==> config.mk <==
export PLATFORM = ihp-sg13g2
export DESIGN_NAME = ub_loop_nest_controller
export DESIGN_NICKNAME = d
export VERILOG_FILES = /design/src/rtl/ub_ctrl_pkg.sv /design/src/rtl/ub_ctrl_delay_line.sv /design/src/rtl/ub_loop_nest_controller.sv
export SDC_FILE = /design/constraint.sdc
export NUM_CORES = 1
export LEC_CHECK = 0
export BUFFER_PORTS_ARGS = -buffer_cell sg13g2_buf_2
export CORE_ASPECT_RATIO = 0.7
export CORE_UTILIZATION = 60
export CTS_CLUSTER_SIZE = 8
export DETAILED_ROUTE_END_ITERATION = 8
export PLACE_DENSITY = 0.89
export SKIP_LAST_GASP = 1
export SYNTH_ARGS = -nofsm -noshare
export SYNTH_HDL_FRONTEND = slang
export SYNTH_SLANG_ARGS = --single-unit
==> constraint.sdc <==
create_clock -name clk -period 3.23 [get_ports clk]
set_clock_uncertainty 0.1 [all_clocks]
set_input_delay 0.646 -clock clk [delete_from_list [all_inputs] [get_ports clk]]
set_output_delay 0.646 -clock clk [all_outputs]
set_load 0.02 [all_outputs]
==> src/rtl/ub_ctrl_pkg.sv <==
// Shared types and constants for the unified-buffer loop-nest controller.
package ub_ctrl_pkg;

  localparam int CTRL_W  = 16;  // width of each loop index
  localparam int NDIMS   = 3;   // depth of the loop nest
  localparam int DRAIN_W = 4;   // width of the drain (read-delay) counter

  typedef enum logic [1:0] {
    IDLE,
    RUN,
    DRAIN
  } state_e;

  // One loop index per dimension; element [i] is the 16-bit ctrl_vars[i].
  typedef logic [NDIMS-1:0][CTRL_W-1:0] ctrl_vec_t;

  // One slot of the read-side shift line: an iteration and whether it was issued.
  typedef struct packed {
    logic      valid;
    ctrl_vec_t vars;
  } line_entry_t;

endpackage

==> src/rtl/ub_ctrl_delay_line.sv <==
// Fixed-depth shift line that replays the write iteration stream on the read side.
// A depth of zero collapses to a combinational passthrough.
module ub_ctrl_delay_line
  import ub_ctrl_pkg::*;
#(
  parameter int DEPTH = 1
) (
  input  logic      clk,
  input  logic      rst_n,
  input  logic      en_i,
  input  logic      clr_i,
  input  logic      valid_i,
  input  ctrl_vec_t vars_i,
  output logic      valid_o,
  output ctrl_vec_t vars_o
);

  if (DEPTH == 0) begin : g_passthru
    // Sequencing inputs have no function without storage.
    logic unused_seq;
    assign unused_seq = ^{clk, rst_n, en_i, clr_i};
    assign valid_o    = valid_i;
    assign vars_o     = vars_i;
  end else begin : g_line
    line_entry_t line_q [DEPTH];

    // Shift one slot per unstalled cycle; flush empties the whole line.
    always_ff @(posedge clk or negedge rst_n) begin
      if (!rst_n) begin
        // NOTE: the line is reset like any other register because its last
        // slot drives output ports that must read 0 straight out of reset.
        for (int i = 0; i < DEPTH; i++) line_q[i] <= '0;
      end else if (clr_i) begin
        for (int i = 0; i < DEPTH; i++) line_q[i] <= '0;
      end else if (en_i) begin
        line_q[0] <= '{valid: valid_i, vars: vars_i};
        for (int i = 1; i < DEPTH; i++) line_q[i] <= line_q[i-1];
      end
    end

    assign valid_o = line_q[DEPTH-1].valid;
    assign vars_o  = line_q[DEPTH-1].vars;
  end

endmodule

==> src/rtl/ub_loop_nest_controller.sv <==
// Schedule controller for a unified-buffer pair: walks a 3-deep loop nest,
// issues producer writes and replays them READ_DELAY cycles later as reads.
module ub_loop_nest_controller
  import ub_ctrl_pkg::*;
#(
  parameter int EXT0       = 1,
  parameter int EXT2       = 64,
  parameter int EXT1       = 64,
  parameter int READ_DELAY = 1
) (
  input  logic      clk,
  input  logic      rst_n,
  input  logic      flush,
  input  logic      start,
  input  logic      stall,
  output logic      write_wen,
  output ctrl_vec_t write_ctrl_vars,
  output logic      read_ren,
  output ctrl_vec_t read_ctrl_vars,
  output logic      busy,
  output logic      done
);

  localparam logic [CTRL_W-1:0]  MAX0       = CTRL_W'(EXT0 - 1);
  localparam logic [CTRL_W-1:0]  MAX1       = CTRL_W'(EXT1 - 1);
  localparam logic [CTRL_W-1:0]  MAX2       = CTRL_W'(EXT2 - 1);
  localparam logic [CTRL_W-1:0]  ONE        = CTRL_W'(1);
  localparam ctrl_vec_t          LAST_VEC   = {MAX2, MAX1, MAX0};
  localparam logic [DRAIN_W-1:0] DRAIN_LAST =
    DRAIN_W'((READ_DELAY == 0) ? 0 : READ_DELAY - 1);

  state_e              state_q, state_d;
  ctrl_vec_t           cnt_q, cnt_d, cnt_adv;
  logic                wen_q, wen_d;
  ctrl_vec_t           wvars_q, wvars_d;
  logic [DRAIN_W-1:0]  drain_q, drain_d;
  logic                busy_q, busy_d;
  logic                done_q, done_d;
  logic                last_issued;
  logic                line_valid;
  ctrl_vec_t           line_vars;

  // Iteration after cnt_q: innermost [1] wraps into middle [2], which wraps into outer [0].
  always_comb begin
    cnt_adv = cnt_q;
    if (cnt_q[1] == MAX1) begin
      cnt_adv[1] = '0;
      if (cnt_q[2] == MAX2) begin
        cnt_adv[2] = '0;
        cnt_adv[0] = (cnt_q[0] == MAX0) ? '0 : cnt_q[0] + ONE;
      end else begin
        cnt_adv[2] = cnt_q[2] + ONE;
      end
    end else begin
      cnt_adv[1] = cnt_q[1] + ONE;
    end
  end

  // In RUN the write register always holds the most recently issued iteration.
  assign last_issued = (wvars_q == LAST_VEC);

  // Next-state and registered-output logic; flush beats stall and start.
  always_comb begin
    // NOTE: every signal gets a default first, so no path can leave one
    // unassigned and infer a latch.
    state_d = state_q;
    cnt_d   = cnt_q;
    wen_d   = wen_q;
    wvars_d = wvars_q;
    drain_d = drain_q;
    busy_d  = busy_q;
    done_d  = 1'b0;
    if (flush) begin
      state_d = IDLE;
      cnt_d   = '0;
      wen_d   = 1'b0;
      wvars_d = '0;
      drain_d = '0;
      busy_d  = 1'b0;
    end else if (!stall) begin
      unique case (state_q)
        IDLE: begin
          if (start) begin
            state_d = RUN;
            wen_d   = 1'b1;
            wvars_d = cnt_q;
            cnt_d   = cnt_adv;
            busy_d  = 1'b1;
          end
        end
        RUN: begin
          if (last_issued) begin
            wen_d = 1'b0;
            if (READ_DELAY == 0) begin
              state_d = IDLE;
              busy_d  = 1'b0;
              done_d  = 1'b1;
            end else begin
              state_d = DRAIN;
              drain_d = '0;
            end
          end else begin
            wen_d   = 1'b1;
            wvars_d = cnt_q;
            cnt_d   = cnt_adv;
          end
        end
        DRAIN: begin
          if (drain_q == DRAIN_LAST) begin
            state_d = IDLE;
            busy_d  = 1'b0;
            done_d  = 1'b1;
          end else begin
            drain_d = drain_q + DRAIN_W'(1);
          end
        end
        default: state_d = IDLE;
      endcase
    end
  end

  // State, counters and registered outputs; reset returns everything to zero.
  always_ff @(posedge clk or negedge rst_n) begin
    if (!rst_n) begin
      state_q <= IDLE;
      cnt_q   <= '0;
      wen_q   <= 1'b0;
      wvars_q <= '0;
      drain_q <= '0;
      busy_q  <= 1'b0;
      done_q  <= 1'b0;
    end else begin
      // NOTE: non-blocking so every register samples values from before the edge.
      state_q <= state_d;
      cnt_q   <= cnt_d;
      wen_q   <= wen_d;
      wvars_q <= wvars_d;
      drain_q <= drain_d;
      busy_q  <= busy_d;
      done_q  <= done_d;
    end
  end

  ub_ctrl_delay_line #(
    .DEPTH (READ_DELAY)
  ) u_delay_line (
    .clk     (clk),
    .rst_n   (rst_n),
    .en_i    (!stall),
    .clr_i   (flush),
    .valid_i (wen_q),
    .vars_i  (wvars_q),
    .valid_o (line_valid),
    .vars_o  (line_vars)
  );

  // A stalled cycle presents no transfer; the held slot completes once stall drops.
  assign write_wen       = wen_q & ~stall;
  assign write_ctrl_vars = wvars_q;
  assign read_ren        = line_valid & ~stall;
  assign read_ctrl_vars  = line_vars;
  assign busy            = busy_q;
  assign done            = done_q;

endmodule

# Yosys cells after proc, flatten, opt, wreduce, memory -nomap -nowiden

Index checks and enable logic that the tools add are counted.

Add/sub/neg operators: 4
Multiply operators: 0
Div/mod/pow operators: 0
Order comparisons: 0
Equal/unequal tests: 11
Shift operators: 0
Mux-type cells: 42
Bitwise operators: 3
Reduce and logical (&&, ||, !) cells: 11

Operators by type and width:

| operator                                                                | number |
|---|---|
| 48-bit 2-to-1 mux                                                       | 8 |
| 48-bit case mux with 2 select lines                                     | 2 |
| 49-bit 2-to-1 mux                                                       | 2 |
| 16-bit 2-to-1 mux                                                       | 6 |
| 16-bit by 1-bit adder with 16-bit output, second input constant         | 3 |
| 48-bit by 38-bit equality test with 1-bit output, second input constant | 1 |
| 16-bit by 6-bit equality test with 1-bit output, second input constant  | 2 |
| 16-bit logical NOT                                                      | 1 |
| 4-bit 2-to-1 mux                                                        | 4 |
| 4-bit AND reduction                                                     | 4 |
| 3-bit inequality test, second input constant                            | 5 |
| 1-bit 2-to-1 mux                                                        | 11 |
| 2-bit 2-to-1 mux                                                        | 5 |
| 3-bit nonzero test                                                      | 3 |
| 4-bit case mux with 2 select lines                                      | 1 |
| 2-bit case mux with 3 select lines                                      | 1 |
| 4-bit by 1-bit adder with 4-bit output, second input constant           | 1 |
| 4-bit logical NOT                                                       | 1 |
| 1-bit case mux with 2 select lines                                      | 2 |
| 3-bit AND reduction                                                     | 1 |
| 1-bit AND                                                               | 2 |
| 2-bit by 1-bit equality test with 1-bit output, second input constant   | 1 |
| 2-bit equality test, second input constant                              | 1 |
| 2-bit logical NOT                                                       | 1 |
| other kinds (2)                                                         | 2 |

Bits in registers: 154
Latch bits: 0
Memory bits (writable): 0
Memory bits (read-only): 0
Logic and storage cells: 86
Memories: 0

# Depth between registers and ports, before layout

Gate-level depths: netlist of the first run.

Depth in word-level cells: 8
Mapped depth: 10

# Cells and area by module

A second synthesis of the first run with hierarchy kept.

Cells, all modules: 785
Area, all modules: 14460.7 um^2

By module, submodules not included:

| module                  | times used | cells an instance | area an instance (um^2) | sequential area each (um^2) |
|---|---|---|---|---|
| ub_loop_nest_controller | 1          | 572               | 10276.7                 | 5143.8 |
| ub_ctrl_delay_line      | 1          | 213               | 4184.0                  | 2400.5 |

# Worst setup path after synthesis of the first run

Ideal clock, no wire load.

Path type: input to output
From: input stall
To: output read_ren
Arrival time: 1.170 ns
Required time: 2.484 ns
Setup slack: 1.314 ns
Cell stages on the path: 4
Path buffers: 3
Cells stage by stage: buf_1 > buf_1 > buf_1 > nor2b_1

Longest elaborated chain between the ends: 2

Ends and longest elaborated chain:

| item               | line                           | text |
|---|---|---|
| start: declaration | ub_loop_nest_controller.sv:15  | `input logic stall,` |
| 1-bit NOT          | ub_loop_nest_controller.sv:160 | `assign read_ren = line_valid & ~stall;` |
| 1-bit AND          | ub_loop_nest_controller.sv:160 |  |
| end: declaration   | ub_loop_nest_controller.sv:18  | `output logic read_ren,` |

No other way between the ends.

# Worst setup path after layout of the first run

From: register wvars_q, in the netlist write_ctrl_vars[12]
To: register cnt_q[27] in the netlist's numbering

Longest elaborated chain between the ends: 3

Ends and longest elaborated chain:

| item                                             | line                           | text |
|---|---|---|
| start: declaration                               | ub_loop_nest_controller.sv:35  | `ctrl_vec_t wvars_q, wvars_d;` |
| start signal: assignment                         | ub_loop_nest_controller.sv:137 | `wvars_q <= wvars_d;` |
| 48-bit by 38-bit equality test with 1-bit output | ub_loop_nest_controller.sv:60  | `assign last_issued = (wvars_q == LAST_VEC);` |
| 3-bit inequality test (no line)                  | n/a                            |  |
| 4-bit AND reduction (no line)                    | n/a                            |  |
| end signal: assignment                           | ub_loop_nest_controller.sv:135 | `cnt_q <= cnt_d;` |
| end: declaration                                 | ub_loop_nest_controller.sv:33  | `ctrl_vec_t cnt_q, cnt_d, cnt_adv;` |

No other way between the ends.
A chain may end at the register's enable or synchronous reset.

==> results of run 1 <==
[power by group]
part / total, mW / internal (mW) / switching (mW)
combinational: 0.125 / 0.0322 / 0.0927
clock: 2.14 / 1.47 / 0.663
sequential: 2.63 / 2.61 / 0.0178
total: 4.89 / 4.12 / 0.773
[final timing paths]
kind / start / end / slack (ps) / cells after the start
max: write_ctrl_vars[12] / cnt_q[27] / 1100 / 9
min reg2reg: u_delay_line.vars_o[39] / u_delay_line.vars_o[39] / 200 / 2
min in group asynchronous: rst_n / cnt_q[33] / 420 / 1
min: u_delay_line.vars_o[39] / u_delay_line.vars_o[39] / 200 / 2
max reg2reg: write_ctrl_vars[12] / cnt_q[27] / 1100 / 9
max in group asynchronous: rst_n / u_delay_line.vars_o[7] / 1840 / 4
[cells by family after synthesis]
kind of cell / synth area share, %
XOR/XNOR: 3.26
AO/OA/AOI/OAI: 11.3
buffers and inverters: 7.04
AND/OR/NAND/NOR: 19.5
multiplexers: 0.422
flip-flops: 58.5
[worst register-to-register path: cells and delay by family, from the launching register on]
kind                   cells  stage delay (ps)
AND/OR/NAND/NOR            5              960
buffers and inverters      2              390
AO/OA/AOI/OAI              1              250
flip-flops                 1              210
XOR/XNOR                   1              100
[area by class of cell]
type                    count  area [µm²]
clock buffers              49        1500
clock inverters             6        32.7
fillers                   849        5780
inverters                  62         337
multi-input cells         465        4450
flip-flops and latches    154        7540
repair buffers            179        1490
[layout by cell type (no fill, tap or decap)]
cell type / instances
and3_2: 1
nor3_2: 2
buf_8: 33
a21o_1: 3
nand3_1: 22
or4_1: 4
o21ai_1: 22
xor2_1: 13
or2_1: 2
nor3_1: 15
nor4_2: 1
inv_1: 68
buf_16: 16
mux2_1: 3
dfrbpq_1: 154
and4_1: 5
xnor2_1: 16
nor2b_1: 9
and4_2: 1
nor2_1: 44
and2_1: 3
a221oi_1: 1
nand3b_1: 2
and3_1: 3
or4_2: 3
nand2_2: 1
nand2_1: 115
nand4_1: 21
nand2b_1: 6
a21oi_1: 74
buf_2: 104
a22oi_1: 49
or3_1: 8
buf_1: 75
nor4_1: 16
[per-layer routing]
layer / vias up / global-route usage, % / share of wire (%)
Metal2: 2904 / 26.9 / 47
Metal3: 295 / 17.6 / 46
Metal4: 6 / 0.757 / 6.2
Metal5: - / 0 / 0.055
Metal1: 2997 / - / -
[sequential cells by signal (all words and copies together) (netlist names)]
name,cells
write_ctrl_vars,48
done,1
u_delay_line.vars_o,48
state_q,2
wen_q,1
cnt_q,48
u_delay_line.valid_o,1
drain_q,4
busy,1
==> impl_metrics.yaml, run 1 <==
status:
  outcome: "finished, violations left"
  violations: "max-fanout violations"
yosys:
  synth_nets: 744
  syn-mean-instance-area_um2: 17.5
  synth_commonest_cells: "dfrbpq_1, nand2_1, a21oi_1"
  ys_warn_count: 1
  synth.distinct_cells: 35
  syn_inst: 739
  synth_top_area_cell: "dfrbpq_1"
  yosysMostFrequentCell: "dfrbpq_1"
  synthTopCellsByArea: "dfrbpq_1, nand2_1, a21oi_1, a22oi_1, inv_1"
  synth_flop_cell: "dfrbpq_1"
  ys_ff_latch: 154
  netlist_area_um2: 12900
  synth_top_area_share_pct: 58.5
  ys_seq_area_share_pct: 58.5
final_layout:
  area_delta_synth_final_pct: 19.0
  fin_nets: 916
  design_area_um2: 15400
  final_layout_size_suffix_gt1_share_pct: 17.7
  stdcell_count: 915
  antennaDiodeCount: 0
  final_util_pct: 72.6
placed_design:
  routabilityCongestion: 0.546
  dp_worst_setup_slack_ps: 961
  io_buffer_count: 104
  dpl-instance-area_um2: 13800
  dpl.hpwl_um: 18800
  dp_cells: 860
timing:
  rsz0062_at_grt: "false"
  period_share_pct: 65.9
  fin_ws_ps: 1100
  drv_slew: 0
  finalSetupViolCount: 0
  final-hold-violation-count: 0
  finalSetupTns_ps: 0
  slew_headroom_pct: 79.6
  fin_crit_ps: 2130
  drv_fanout: 1
  whs_ps: 198
  tightestPinTransition_ps: 511
  timing.fmax_mhz: 470
clocking:
  numCtsBuffers: 49
  path_clk_slew_ps: 30
  htree_num_levels: 5
  insertion_delay_ps: 370
  cts.sinks: 154
  cts-root-buf: "buf_8"
  tritoncts: "built"
  cts_resized: 0
  clockBufferDepth: 3
  hold_buffers: 0
  cts_setup_buffers: 0
hold_path:
  hp-class: "reg -> reg"
power_and_ir_drop:
  leakage_nw: 481
  p_per_area_nw_per_um2: 319
  power_mw: 4.89
  peakVddDrop_mv: 4.53
job:
  maxCapViolCount: 0
route:
  drtAntennaViolNets: 0
  via_per_inst: 6.78
  drt_wl_total_um: 27200
  dr.pass1.iters: 4
  drt_iter0_markers: 479
  wl_per_cell_um: 29.7
  drc_errors: 0
  metal3WireLength_um: 12600
  vias: 6202
  wl_metal2_um: 12900
  route.metal4.wl_um: 1680
floorplan:
  io_pins: 105
  coreArea_um2: 21100
  tapCellCount: 0
  fp.dieH_um: 158
  rows: 32
  die_w_um: 210
  initial_core_util_pct: 61.0
  die_area_um2: 33100
global_route:
  grt_max_degree: 17
  grt-ovfl-total: 0
  grt.total_usage_pct: 11.0
  grt_antenna_before_repair: 0
  grt_pass1_vias: 6060
  grt_pass1_wl_um: 42300
setup_path:
  crit_type: "reg -> reg"
  end_kind: "flop"
  slowest_stage: "and4_1"
  crit_path_max_fanout: 8
  required_ps: 3370
  critPathTopFamily: "simple AND/OR/NAND/NOR gates"
  cp_slowest_stage_delay_ps: 300
  crit_top_cell: "buf_1"
  start_kind: "flop"
  crit_chain: "or4_1 > nor4_1 > and4_1 > a21o_1 > buf_1 > buf_1 > nor3_1 > xnor2_1 > nor2_1"
  path_buf_inv: 2
  cp.arrival_ps: 2270
(Power assumes the default switching activity.)
==> run 2: changes to the inputs <==
Settings changed: CORE_UTILIZATION 60 to 57, PLACE_DENSITY 0.89 to 0.85.
Clock period 3.23 ns to 2.16 ns, I/O delays scaled along.
==> run 2 against run 1 <==
The flow still finishes with violations (max-fanout violations). Hold slack improved by 0.58 ps. Cell area increased by 0.59%. First-iteration DRC count is 6.1% higher. Sequential share of layout area fell by 0.29 points. Combinational power is 52% higher. Die area grew 4.2%. Register-to-register slack worse by 890 ps.
==> impl_metrics.yaml, run 2 (synthesis results as in run 1) <==
status:
  outcome: "finished, violations left"
  violations: "max-fanout violations"
route:
  dr.pass1.iters: 4
  drtAntennaViolNets: 0
  via_per_inst: 6.67
  drt_wl_total_um: 27400
  vias: 6157
  drc_errors: 0
  wl_per_cell_um: 29.6
  drt_iter0_markers: 508
final_layout:
  antennaDiodeCount: 0
  area_delta_synth_final_pct: 19.7
  fin_nets: 924
  final_cell_mix: "dfrbpq_1, nand2_1, buf_2"
  design_area_um2: 15400
  final_layout_size_suffix_gt1_share_pct: 18.1
  final_common_cell: "dfrbpq_1"
  final_util_pct: 71.1
floorplan:
  die_w_um: 215
  coreArea_um2: 21700
  die_area_um2: 34500
  initial_core_util_pct: 59.4
  tapCellCount: 0
  io_pins: 105
  rows: 32
  fp.dieH_um: 161
timing:
  slew_headroom_pct: 84.1
  tightestPinTransition_ps: 400
  drv_fanout: 1
  finalSetupTns_ps: 0
  finalSetupViolCount: 0
  drv_slew: 0
  fin_ws_ps: 214
  fin_crit_ps: 1950
  timing.fmax_mhz: 514
  period_share_pct: 90.1
  rsz0062_at_grt: "false"
  final-hold-violation-count: 0
placed_design:
  dpl-instance-area_um2: 13900
  io_buffer_count: 104
  dpl.hpwl_um: 20000
  dp_worst_setup_slack_ps: 202
  routabilityCongestion: 0.524
job:
  maxCapViolCount: 0
clocking:
  cts.sinks: 154
  numCtsBuffers: 49
  cts-root-buf: "buf_8"
  clockBufferDepth: 3
  path_clk_slew_ps: 30
  htree_num_levels: 5
  cts_resized: 0
  cts_setup_buffers: 0
  hold_buffers: 0
  insertion_delay_ps: 370
  tritoncts: "built"
setup_path:
  end_kind: "flop"
  crit_path_max_fanout: 8
  crit_type: "reg -> reg"
  crit_top_cell: "buf_1"
  path_buf_inv: 3
  critPathTopFamily: "simple AND/OR/NAND/NOR gates"
  required_ps: 2310
  start_kind: "flop"
  cp_slowest_stage_delay_ps: 260
  crit_chain: "or4_1 > nor4_1 > and4_1 > a21o_1 > buf_1 > buf_1 > a22oi_1 > inv_1"
  cp.arrival_ps: 2100
  slowest_stage: "or4_1"
global_route:
  grt_antenna_before_repair: 0
  grt.total_usage_pct: 10.5
  grt_pass1_wl_um: 42600
  grt_max_degree: 17
  grt_pass1_vias: 6198
  grt-ovfl-total: 0
power_and_ir_drop:
  p_per_area_nw_per_um2: 474
  leakage_nw: 511
  peakVddDrop_mv: 12.7
  power_mw: 7.31
hold_path:
  hp-class: "reg -> reg"
-- run 2: through the flow --
step                std cells  hold slack [ps]
floorplan                 739              190
global placement          868              185
detailed placement        868              191
CTS                       923              197
global route              923              213
finish                    923              198
-- run 2: per-layer routing --
layer / vias to the layer above / wire length, µm / part of all wire (%) / global-route usage, %
Metal5: - / 23 / 0.084 / 0
Metal4: 2 / 1430 / 5.2 / 0.278
Metal3: 275 / 12600 / 46 / 17.2
Metal2: 2885 / 13300 / 49 / 25.2
Metal1: 2995 / - / - / -
-- run 2: final timing paths --
| path | from | end | slack [ps] | cells past startpoint |
|---|---|---|---|---|
| min in group asynchronous | rst_n | write_ctrl_vars[39] | 220 | 1 |
| worst max-delay path | write_ctrl_vars[44] | write_ctrl_vars[6] | 210 | 8 |
| worst min-delay path | u_delay_line.vars_o[19] | u_delay_line.vars_o[19] | 200 | 2 |
| max in group asynchronous | rst_n | wen_q | 1210 | 3 |
| worst max register to register | write_ctrl_vars[44] | write_ctrl_vars[6] | 210 | 8 |
| worst min register to register | u_delay_line.vars_o[19] | u_delay_line.vars_o[19] | 200 | 2 |
-- run 2: worst register-to-register path: stages, from the launching register on --
cell,delay [ps]
dfrbpq_1,200
or4_1,260
nor4_1,250
and4_1,240
a21o_1,180
buf_1,220
buf_1,210
a22oi_1,110
inv_1,50
-- run 2: where the power goes --
group | internal [mW] | switching, mW | total [mW]
clock network | 2.20 | 0.989 | 3.19
logic | 0.0521 | 0.138 | 0.190
registers | 3.90 | 0.0263 | 3.93
total | 6.16 | 1.15 | 7.31
-- run 2: layout make-up --
type | count | area (µm²)
clock buffer | 49 | 1500
clock inverter | 6 | 32.7
fill | 903 | 6270
inverter | 62 | 337
multi-input combinational | 465 | 4460
sequential | 154 | 7540
timing repair buffer | 187 | 1570
==> run 3: changes to the inputs <==
Settings changed: CELL_PAD_IN_SITES_DETAIL_PLACEMENT set to 1, CELL_PAD_IN_SITES_GLOBAL_PLACEMENT set to 1, CORE_UTILIZATION 57 to 46.
==> run 3 against run 2 <==
The run still ends with max-fanout violations unresolved. Maximum frequency is 2.5% lower. First-iteration DRC count is 18% lower. Total power hardly changed. Cell area is 0.65% higher.
==> impl_metrics.yaml, run 3 (synthesis results as in run 1) <==
status:
  outcome: "finished, violations left"
  violations: "max-fanout violations"
route:
  drt_wl_total_um: 30300
  wl_per_cell_um: 32.3
  dr.pass1.iters: 4
  drc_errors: 0
  route.metal4.wl_um: 762
  metal3WireLength_um: 13500
  drt_iter0_markers: 417
  wl_metal2_um: 16000
  vias: 6172
  via_per_inst: 6.59
  top_layer: "Metal5"
  drtAntennaViolNets: 0
floorplan:
  fp.dieH_um: 175
  tapCellCount: 0
  coreArea_um2: 27200
  die_area_um2: 41200
  io_pins: 105
  initial_core_util_pct: 47.5
  die_w_um: 235
  rows: 36
setup_path:
  cp.arrival_ps: 2130
  crit_path_max_fanout: 8
  end_kind: "flop"
  startpoint: "write_ctrl_vars[17]"
  start_kind: "flop"
  required_ps: 2290
  r2r-start: "write_ctrl_vars[17]"
  crit_type: "reg -> reg"
power_and_ir_drop:
  power_mw: 7.32
  p_per_area_nw_per_um2: 471
  leakage_nw: 726
  peakVddDrop_mv: 29.5
final_layout:
  final_cell_mix: "dfrbpq_1, nand2_1, buf_2"
  area_delta_synth_final_pct: 20.5
  final_common_cell: "dfrbpq_1"
  final_layout_size_suffix_gt1_share_pct: 17.9
  antennaDiodeCount: 0
  fin_nets: 938
  stdcell_count: 937
  fillerInstances: 1750
job:
  maxCapViolCount: 0
global_route:
  grt_pass1_wl_um: 47500
  grt.total_usage_pct: 9.79
  grt_antenna_before_repair: 0
  grt_max_degree: 17
  grt_pass1_vias: 6428
  grt-ovfl-total: 0
timing:
  finalSetupTns_ps: 0
  period_share_pct: 92.5
  finalSetupViolCount: 0
  rsz0062_at_grt: "false"
  slew_headroom_pct: 86.0
  drv_slew: 0
  fin_crit_ps: 2000
  final-hold-violation-count: 0
  drv_fanout: 1
  tightestPinTransition_ps: 350
  timing.fmax_mhz: 501
clocking:
  clockBufferDepth: 3
  tritoncts: "built"
  htree_num_levels: 5
  insertion_delay_ps: 380
  cts.sinks: 154
  cts-root-buf: "buf_8"
  hold_buffers: 0
  path_clk_slew_ps: 30
  numCtsBuffers: 49
placed_design:
  routabilityCongestion: 0.517
  io_buffer_count: 104
  dpl.hpwl_um: 22200
  dp_cells: 878
hold_path:
  hold_start: "u_delay_line.vars_o[8]"
  hp-class: "reg -> reg"
==> run 3: where the power goes <==
part | switching, mW | internal [mW]
Combinational | 0.147 | 0.0552
Clock | 0.983 | 2.20
Sequential | 0.0257 | 3.90
Total | 1.16 | 6.16
==> run 3: final timing paths <==
kind	slack (ps)	cells past startpoint	endpoint
min	200	2	u_delay_line.vars_o[8]
min in group asynchronous	240	1	cnt_q[7]
max in group asynchronous	1080	4	u_delay_line.valid_o
min reg2reg	200	2	u_delay_line.vars_o[8]
max reg2reg	160	8	cnt_q[31]
max	160	8	cnt_q[31]
==> run 3: layout make-up <==
type / count / area, µm² / share of cell area (%)
clock inverter: 6 / 32.7 / 0.210
inverter: 62 / 337 / 2.17
sequential: 154 / 7540 / 48.5
clock buffer: 49 / 1500 / 9.68
multi-input combinational: 465 / 4450 / 28.6
timing repair buffer: 201 / 1680 / 10.8
==> run 3: metrics by stage <==
stage,hold WS (ps),setup WS [ps],instance area (µm²),util [%]
after floorplan,190,557,12900,-
after global placement,186,260,14000,51.4
after detailed placement,192,165,14000,51.4
after CTS,201,134,15500,57.1
after global routing,225,53.7,15500,57.2
final,197,163,15500,57.2
==> run 3: repair_timing <==
action / in CTS / in global routing
resized for setup: 0 / 1
setup buffers: 0 / 4
endpoints found under the setup margin: 0 / 11
==> run 3: worst max-delay path, stage by stage, from the launching register on <==
cell and delay, ps:
dfrbpq_1 220, nand4_1 240, nor4_1 250, and4_1 300
a21o_2 230, buf_1 190, buf_1 190, o21ai_1 100
o21ai_1 50
==> run 3: metal layers <==
layer	GRT usage (%)	vias to the layer above
Metal3	15.6	131
Metal1	-	3039
Metal2	24.3	3000
Metal5	0	-
Metal4	0.127	2
